--- config.mk ---
export PLATFORM = asap7
export DESIGN_NAME = ram_port_b_arbiter_flat
export DESIGN_NICKNAME = d
export VERILOG_FILES = /design/src/rtl/ram_port_b_arbiter_pkg.sv /design/src/rtl/ram_port_b_arbiter_if.sv /design/src/rtl/ram_port_b_arbiter.sv /design/src/flat_wrapper.sv
export SDC_FILE = /design/constraint.sdc
export NUM_CORES = 1
export LEC_CHECK = 0
export BUFFER_PORTS_ARGS = -buffer_cell BUFx2_ASAP7_75t_R
export CAP_MARGIN = 10
export CORE_MARGIN = 1.5
export CORE_UTILIZATION = 39
export CORNER = BC
export DETAILED_ROUTE_END_ITERATION = 10
export MAX_ROUTING_LAYER = M5
export PLACE_DENSITY = 0.9
export SYNTH_ARGS = -nofsm -noshare
export SYNTH_HDL_FRONTEND = slang
export SYNTH_SLANG_ARGS = --single-unit
--- constraint.sdc ---
# times in ps, capacitances in fF
create_clock -name clk -period 540 [get_ports clk]
set_input_delay 27 -clock clk [delete_from_list [all_inputs] [get_ports clk]]
set_output_delay 27 -clock clk [all_outputs]
set_load 1 [all_outputs]
--- src/rtl/ram_port_b_arbiter_pkg.sv ---
// Shared definitions for the RAM port-B arbiter and its neighbours.
//   RAM_ADDR_W / RAM_DATA_W : geometry of the instruction/data RAM
//   rd_owner_e              : which requester owns the read data arriving next cycle
package ram_port_b_arbiter_pkg;

  localparam int RAM_ADDR_W = 11;
  localparam int RAM_DATA_W = 32;

  typedef enum logic [1:0] {
    OWN_NONE = 2'd0,
    OWN_CPU  = 2'd1,
    OWN_DBG  = 2'd2
  } rd_owner_e;

endpackage

--- src/rtl/ram_port_b_arbiter_if.sv ---
// Request/response bundle for one requester of RAM port B.
//   req    : access request, held with we/addr/wdata stable until gnt
//   we     : 1 = write, 0 = read
//   addr   : word address
//   wdata  : write data
//   gnt    : access performed this cycle
//   rvalid : read data valid (one cycle after a read grant)
//   rdata  : read data, zero while rvalid is low
// master = requester side, slave = arbiter side.
interface ram_port_b_arbiter_if
  import ram_port_b_arbiter_pkg::*;
#(
  parameter int ADDR_W = RAM_ADDR_W,
  parameter int DATA_W = RAM_DATA_W
) ();

  logic              req;
  logic              we;
  logic [ADDR_W-1:0] addr;
  logic [DATA_W-1:0] wdata;
  logic              gnt;
  logic              rvalid;
  logic [DATA_W-1:0] rdata;

  modport master (output req, we, addr, wdata, input gnt, rvalid, rdata);
  modport slave  (input req, we, addr, wdata, output gnt, rvalid, rdata);

endinterface

--- src/rtl/ram_port_b_arbiter.sv ---
// Arbiter sharing port B of the instruction/data RAM between the CPU data
// port (fixed priority) and the debug/loader port (starvation-protected).
//   clk            : system clock
//   rst_n          : asynchronous active-low reset
//   cpu_if         : CPU requester bundle (slave side)
//   dbg_if         : debug/loader requester bundle (slave side)
//   ram_wren_o     : RAM wren_b
//   ram_addr_o     : RAM address_b
//   ram_din_o      : RAM data_b
//   ram_q_i        : RAM q_b, valid one cycle after the address
//   conflict_cnt_o : count of cycles with both requests high (wraps)
module ram_port_b_arbiter
  import ram_port_b_arbiter_pkg::*;
#(
  parameter int ADDR_W   = RAM_ADDR_W,
  parameter int DATA_W   = RAM_DATA_W,
  parameter int MAX_WAIT = 4,
  parameter int CNT_W    = 16
) (
  input  logic                 clk,
  input  logic                 rst_n,
  ram_port_b_arbiter_if.slave  cpu_if,
  ram_port_b_arbiter_if.slave  dbg_if,
  output logic                 ram_wren_o,
  output logic [ADDR_W-1:0]    ram_addr_o,
  output logic [DATA_W-1:0]    ram_din_o,
  input  logic [DATA_W-1:0]    ram_q_i,
  output logic [CNT_W-1:0]     conflict_cnt_o
);

  localparam int                WAIT_W   = $clog2(MAX_WAIT + 1);
  localparam logic [WAIT_W-1:0] WAIT_MAX = WAIT_W'(MAX_WAIT);

  logic [WAIT_W-1:0] wait_cnt_q, wait_cnt_d;
  rd_owner_e         rd_owner_q, rd_owner_d;
  logic [CNT_W-1:0]  conflict_cnt_q, conflict_cnt_d;

  logic force_dbg;
  logic cpu_gnt;
  logic dbg_gnt;

  // Grant decision: a debug request that has waited MAX_WAIT cycles beats
  // the CPU for one cycle; otherwise the CPU wins. Grants are held off
  // during reset so no RAM write can slip through.
  always_comb begin
    force_dbg = dbg_if.req && (wait_cnt_q == WAIT_MAX);
    cpu_gnt   = 1'b0;
    dbg_gnt   = 1'b0;
    if (rst_n) begin
      if (force_dbg)       dbg_gnt = 1'b1;
      else if (cpu_if.req) cpu_gnt = 1'b1;
      else if (dbg_if.req) dbg_gnt = 1'b1;
    end
  end

  // RAM pin mux: idle cycles drive all zeros.
  always_comb begin
    ram_wren_o = 1'b0;
    ram_addr_o = '0;
    ram_din_o  = '0;
    if (cpu_gnt) begin
      ram_wren_o = cpu_if.we;
      ram_addr_o = cpu_if.addr;
      ram_din_o  = cpu_if.wdata;
    end else if (dbg_gnt) begin
      ram_wren_o = dbg_if.we;
      ram_addr_o = dbg_if.addr;
      ram_din_o  = dbg_if.wdata;
    end
  end

  // Next-state logic for starvation counter, read owner and conflict counter.
  always_comb begin
    wait_cnt_d = wait_cnt_q;
    if (!dbg_if.req || dbg_gnt)    wait_cnt_d = '0;
    else if (wait_cnt_q != WAIT_MAX) wait_cnt_d = wait_cnt_q + WAIT_W'(1);

    // The RAM returns data one cycle after the address, so remember who
    // issued this cycle's read.
    rd_owner_d = OWN_NONE;
    if (cpu_gnt && !cpu_if.we)      rd_owner_d = OWN_CPU;
    else if (dbg_gnt && !dbg_if.we) rd_owner_d = OWN_DBG;

    conflict_cnt_d = conflict_cnt_q;
    if (cpu_if.req && dbg_if.req) conflict_cnt_d = conflict_cnt_q + CNT_W'(1);
  end

  always_ff @(posedge clk or negedge rst_n) begin
    if (!rst_n) begin
      wait_cnt_q     <= '0;
      rd_owner_q     <= OWN_NONE;
      conflict_cnt_q <= '0;
    end else begin
      wait_cnt_q     <= wait_cnt_d;
      rd_owner_q     <= rd_owner_d;
      conflict_cnt_q <= conflict_cnt_d;
    end
  end

  assign cpu_if.gnt     = cpu_gnt;
  assign dbg_if.gnt     = dbg_gnt;
  assign cpu_if.rvalid  = (rd_owner_q == OWN_CPU);
  assign dbg_if.rvalid  = (rd_owner_q == OWN_DBG);
  assign cpu_if.rdata   = (rd_owner_q == OWN_CPU) ? ram_q_i : '0;
  assign dbg_if.rdata   = (rd_owner_q == OWN_DBG) ? ram_q_i : '0;
  assign conflict_cnt_o = conflict_cnt_q;

endmodule

--- src/flat_wrapper.sv ---
// flat-port wrapper written by rule: the top's interface ports become plain ports
module ram_port_b_arbiter_flat import ram_port_b_arbiter_pkg::*;
#(
  parameter int ADDR_W   = RAM_ADDR_W,
  parameter int DATA_W   = RAM_DATA_W,
  parameter int MAX_WAIT = 4,
  parameter int CNT_W    = 16
)
  (clk, rst_n, ram_wren_o, ram_addr_o, ram_din_o, ram_q_i, conflict_cnt_o, cpu_if_req, cpu_if_we, cpu_if_addr, cpu_if_wdata, cpu_if_gnt, cpu_if_rvalid, cpu_if_rdata, dbg_if_req, dbg_if_we, dbg_if_addr, dbg_if_wdata, dbg_if_gnt, dbg_if_rvalid, dbg_if_rdata);
  ram_port_b_arbiter_if #(.ADDR_W(ADDR_W), .DATA_W(DATA_W)) cpu_if_i ();
  ram_port_b_arbiter_if #(.ADDR_W(ADDR_W), .DATA_W(DATA_W)) dbg_if_i ();
  input  logic clk;
  input  logic rst_n;
  output logic ram_wren_o;
  output logic [ADDR_W-1:0] ram_addr_o;
  output logic [DATA_W-1:0] ram_din_o;
  input  logic [DATA_W-1:0] ram_q_i;
  output logic [CNT_W-1:0] conflict_cnt_o;
  input wire logic [$bits(cpu_if_i.req)-1:0] cpu_if_req;
  input wire logic [$bits(cpu_if_i.we)-1:0] cpu_if_we;
  input wire logic [$bits(cpu_if_i.addr)-1:0] cpu_if_addr;
  input wire logic [$bits(cpu_if_i.wdata)-1:0] cpu_if_wdata;
  output wire logic [$bits(cpu_if_i.gnt)-1:0] cpu_if_gnt;
  output wire logic [$bits(cpu_if_i.rvalid)-1:0] cpu_if_rvalid;
  output wire logic [$bits(cpu_if_i.rdata)-1:0] cpu_if_rdata;
  input wire logic [$bits(dbg_if_i.req)-1:0] dbg_if_req;
  input wire logic [$bits(dbg_if_i.we)-1:0] dbg_if_we;
  input wire logic [$bits(dbg_if_i.addr)-1:0] dbg_if_addr;
  input wire logic [$bits(dbg_if_i.wdata)-1:0] dbg_if_wdata;
  output wire logic [$bits(dbg_if_i.gnt)-1:0] dbg_if_gnt;
  output wire logic [$bits(dbg_if_i.rvalid)-1:0] dbg_if_rvalid;
  output wire logic [$bits(dbg_if_i.rdata)-1:0] dbg_if_rdata;
  assign cpu_if_i.req = cpu_if_req;
  assign cpu_if_i.we = cpu_if_we;
  assign cpu_if_i.addr = cpu_if_addr;
  assign cpu_if_i.wdata = cpu_if_wdata;
  assign cpu_if_gnt = cpu_if_i.gnt;
  assign cpu_if_rvalid = cpu_if_i.rvalid;
  assign cpu_if_rdata = cpu_if_i.rdata;
  assign dbg_if_i.req = dbg_if_req;
  assign dbg_if_i.we = dbg_if_we;
  assign dbg_if_i.addr = dbg_if_addr;
  assign dbg_if_i.wdata = dbg_if_wdata;
  assign dbg_if_gnt = dbg_if_i.gnt;
  assign dbg_if_rvalid = dbg_if_i.rvalid;
  assign dbg_if_rdata = dbg_if_i.rdata;
  ram_port_b_arbiter #(.ADDR_W(ADDR_W), .DATA_W(DATA_W), .MAX_WAIT(MAX_WAIT), .CNT_W(CNT_W)) u_core (.clk(clk), .rst_n(rst_n), .cpu_if(cpu_if_i), .dbg_if(dbg_if_i), .ram_wren_o(ram_wren_o), .ram_addr_o(ram_addr_o), .ram_din_o(ram_din_o), .ram_q_i(ram_q_i), .conflict_cnt_o(conflict_cnt_o));
endmodule
==> results_dict.tcl <==
set metrics [dict create \
    core_um2 71.0 \
    via_count 3499 \
    clk_latency_ps 36 \
    path_clk_slew_ps 28 \
    gp_congestion 0.626 \
    start_kind "flop" \
    r2r_start "u_core.conflict_cnt_o[5]" \
    max_freq_mhz 2810 \
    cts_resized 0 \
    grt_max_degree 47 \
    numPortBuffers 251 \
    grtUsageTotal_pct 14.1 \
    hp-class "input port to flop" \
    synth_top_area_cell "DFFASRHQNx1" \
    route.antenna.remaining_nets 0 \
    synth-seq-area-share_pct 28.3 \
    drtIter0Drc 91 \
    grt_pass1_vias 3304 \
    slew_headroom_pct 43.8 \
    cap_violations 0 \
    drive_above_1_share_pct 58.1 \
    cts_tree "built" \
    setup_viol 0 \
    status "finished clean" \
    final_cell_mix "BUFx2, AND3x1, AO22x1" \
    async_flop_share_pct 100 \
    worstPathRequired_ps 513 \
    worst_slew_pin_slew_ps 180 \
    wl_m4_um 210 \
    path_class "flop to output port" \
    utilization_pct 67.6 \
    initial_utilization_pct 39.7 \
    total_leakage_power_uw 0.0268 \
    rsz0062_at_grt "no" \
    worstSetupEndpointType "output port" \
    r2r_slack_ps 347 \
    htreeDepth 1 \
    die_area_um2 132 \
    wl_m2_um 398 \
    vias_per_cell 6.41 \
    synth_area_leaders "DFFASRHQNx1, AO22x1, AND3x1" \
    min_period_over_period_pct 65.9 \
    hpwlAfterDp_um 1070 \
    finalWirelength_um 1250 \
    placed_cell_area_um2 47.5 \
    critPathArrivalTime_ps 329 \
    synthCells 229 \
    wl_m3_um 468 \
    hold_viol 0 \
    ys_ff_latch 21 \
    nets 609 \
    cp_max_fo 34 \
    skew_ps 3.12 \
    final_common_cell "BUFx2" \
    synthToLayoutAreaGrowth_pct 70.5 \
    ys_dominant_reg_cell "DFFASRHQNx1" \
    reg2regPathDepth 4 \
    wire_per_inst_um 2.28 \
    chipHeight_um 11.5 \
    slew_violations 0 \
    drt-pass1-iter-count 3 \
    cts_buffer_depth 2 \
    p_per_area_nw_per_um2 4640 \
    gr-total-overflow 0 \
    fin_area_um2 48.0 \
    diodes 0 \
    ios 252 \
    grt_pass1_wl_um 1850 \
    crit_end "cpu_if_rvalid" \
    post-route-drc-count 0 \
    num_rows 31 \
    cts_sinks 21 \
    yosysUniqueCellTypes 23 \
    synth_area_per_cell_um2 0.123 \
    timing.final.crit_period_ps 356 \
    cts_buffers 3 \
    timing.rr.end "u_core.conflict_cnt_o[15]" \
    crit_start "u_core.rd_owner_q[0]" \
    yosys.area.top_type_share_pct 28.3 \
    ys_warn_count 1 \
    cts_root_buf "BUFx2" \
    setup_tns_ps 0 \
    ir_drop_uv 1490 \
    holdPathStages 3 \
    die_w_um 11.5 \
    syn_area_um2 28.1 \
]
metrics by stage:
step | total power, uW | instances | worst slack (ps) | hold slack [ps]
2_1_floorplan | 141 | 249 | 353 | 10.1
3_3_place_gp | 194 | 540 | 240 | 36.5
3_5_place_dp | 196 | 540 | 237 | 36.7
4_1_cts | 224 | 546 | 193 | 5.22
5_1_grt | 231 | 546 | 175 | 4.76
6_report | 223 | 546 | 184 | 5.23
metal layers:
metal,track usage (%),share of wire [%]
M5,7.59,13
M2,22.1,32
M6,-,0
M4,6.37,17
M3,18.1,38
M7,-,0
state kept, by name, indices dropped and copies added, names as in the netlist:
register	count
u_core.rd_owner_q	2
u_core.wait_cnt_q	3
u_core.conflict_cnt_o	16
worst min path at each step:
stage | start | end | slack [ps]
after CTS | cpu_if_we | u_core.rd_owner_q[0] | 5
after global placement | dbg_if_we | u_core.rd_owner_q[1] | 37
final | cpu_if_we | u_core.rd_owner_q[0] | 5
after detailed placement | dbg_if_we | u_core.rd_owner_q[1] | 37
after global routing | cpu_if_we | u_core.rd_owner_q[0] | 5
after floorplan | rst_n | u_core.conflict_cnt_o[0] | 10
power by group:
group          leakage, uW  switching (uW)  internal [uW]
logic               0.0242            43.1           66.9
registers          0.00240            17.2           66.8
clock network     0.000196            19.7           8.86
total               0.0268            80.0            143
synthesized netlist by cell type (all sizes together), types with 2 or more instances:
cell type	n
OR3	7
AND4	2
DFFASRHQN	21
NAND2	5
OAI21	3
AO22	44
XNOR2	13
OR4	7
BUF	22
AND2	6
NOR2	4
AO21	2
INV	24
AND3	65
repair_timing:
item	in CTS	in global routing
hold buffers	2	0
setup buffers	0	0
hold endpoints to repair	22	0
cell type report:
class                   instances  area [um2]
clock buffers                   3       0.219
clock inverters                 1      0.0875
fillers                       388        23.0
inverters                      24        1.06
multi-input cells             161        17.5
flip-flops and latches         21        7.96
well taps                      62        1.81
tie cells                      21       0.919
repair buffers                253        18.4
worst max-delay path: stages, from the launching register on:
cell         delay [ps]
DFFASRHQNx1         115
INVx1               109
AND2x2               42
BUFx2                15
kinds of logic after synthesis:
| kind of cell | Yosys count | synth area share [%] |
|---|---|---|
| xor gates and xnor gates | 14 | 8.13 |
| DFF | 21 | 28.3 |
| buffers and inverters | 46 | 9.48 |
| other | 1 | 0.155 |
| and+or+nand+nor | 97 | 31.1 |
| AOI/OAI and AO/OA | 50 | 22.8 |
Note: power is estimated with default switching activity, not from simulation.
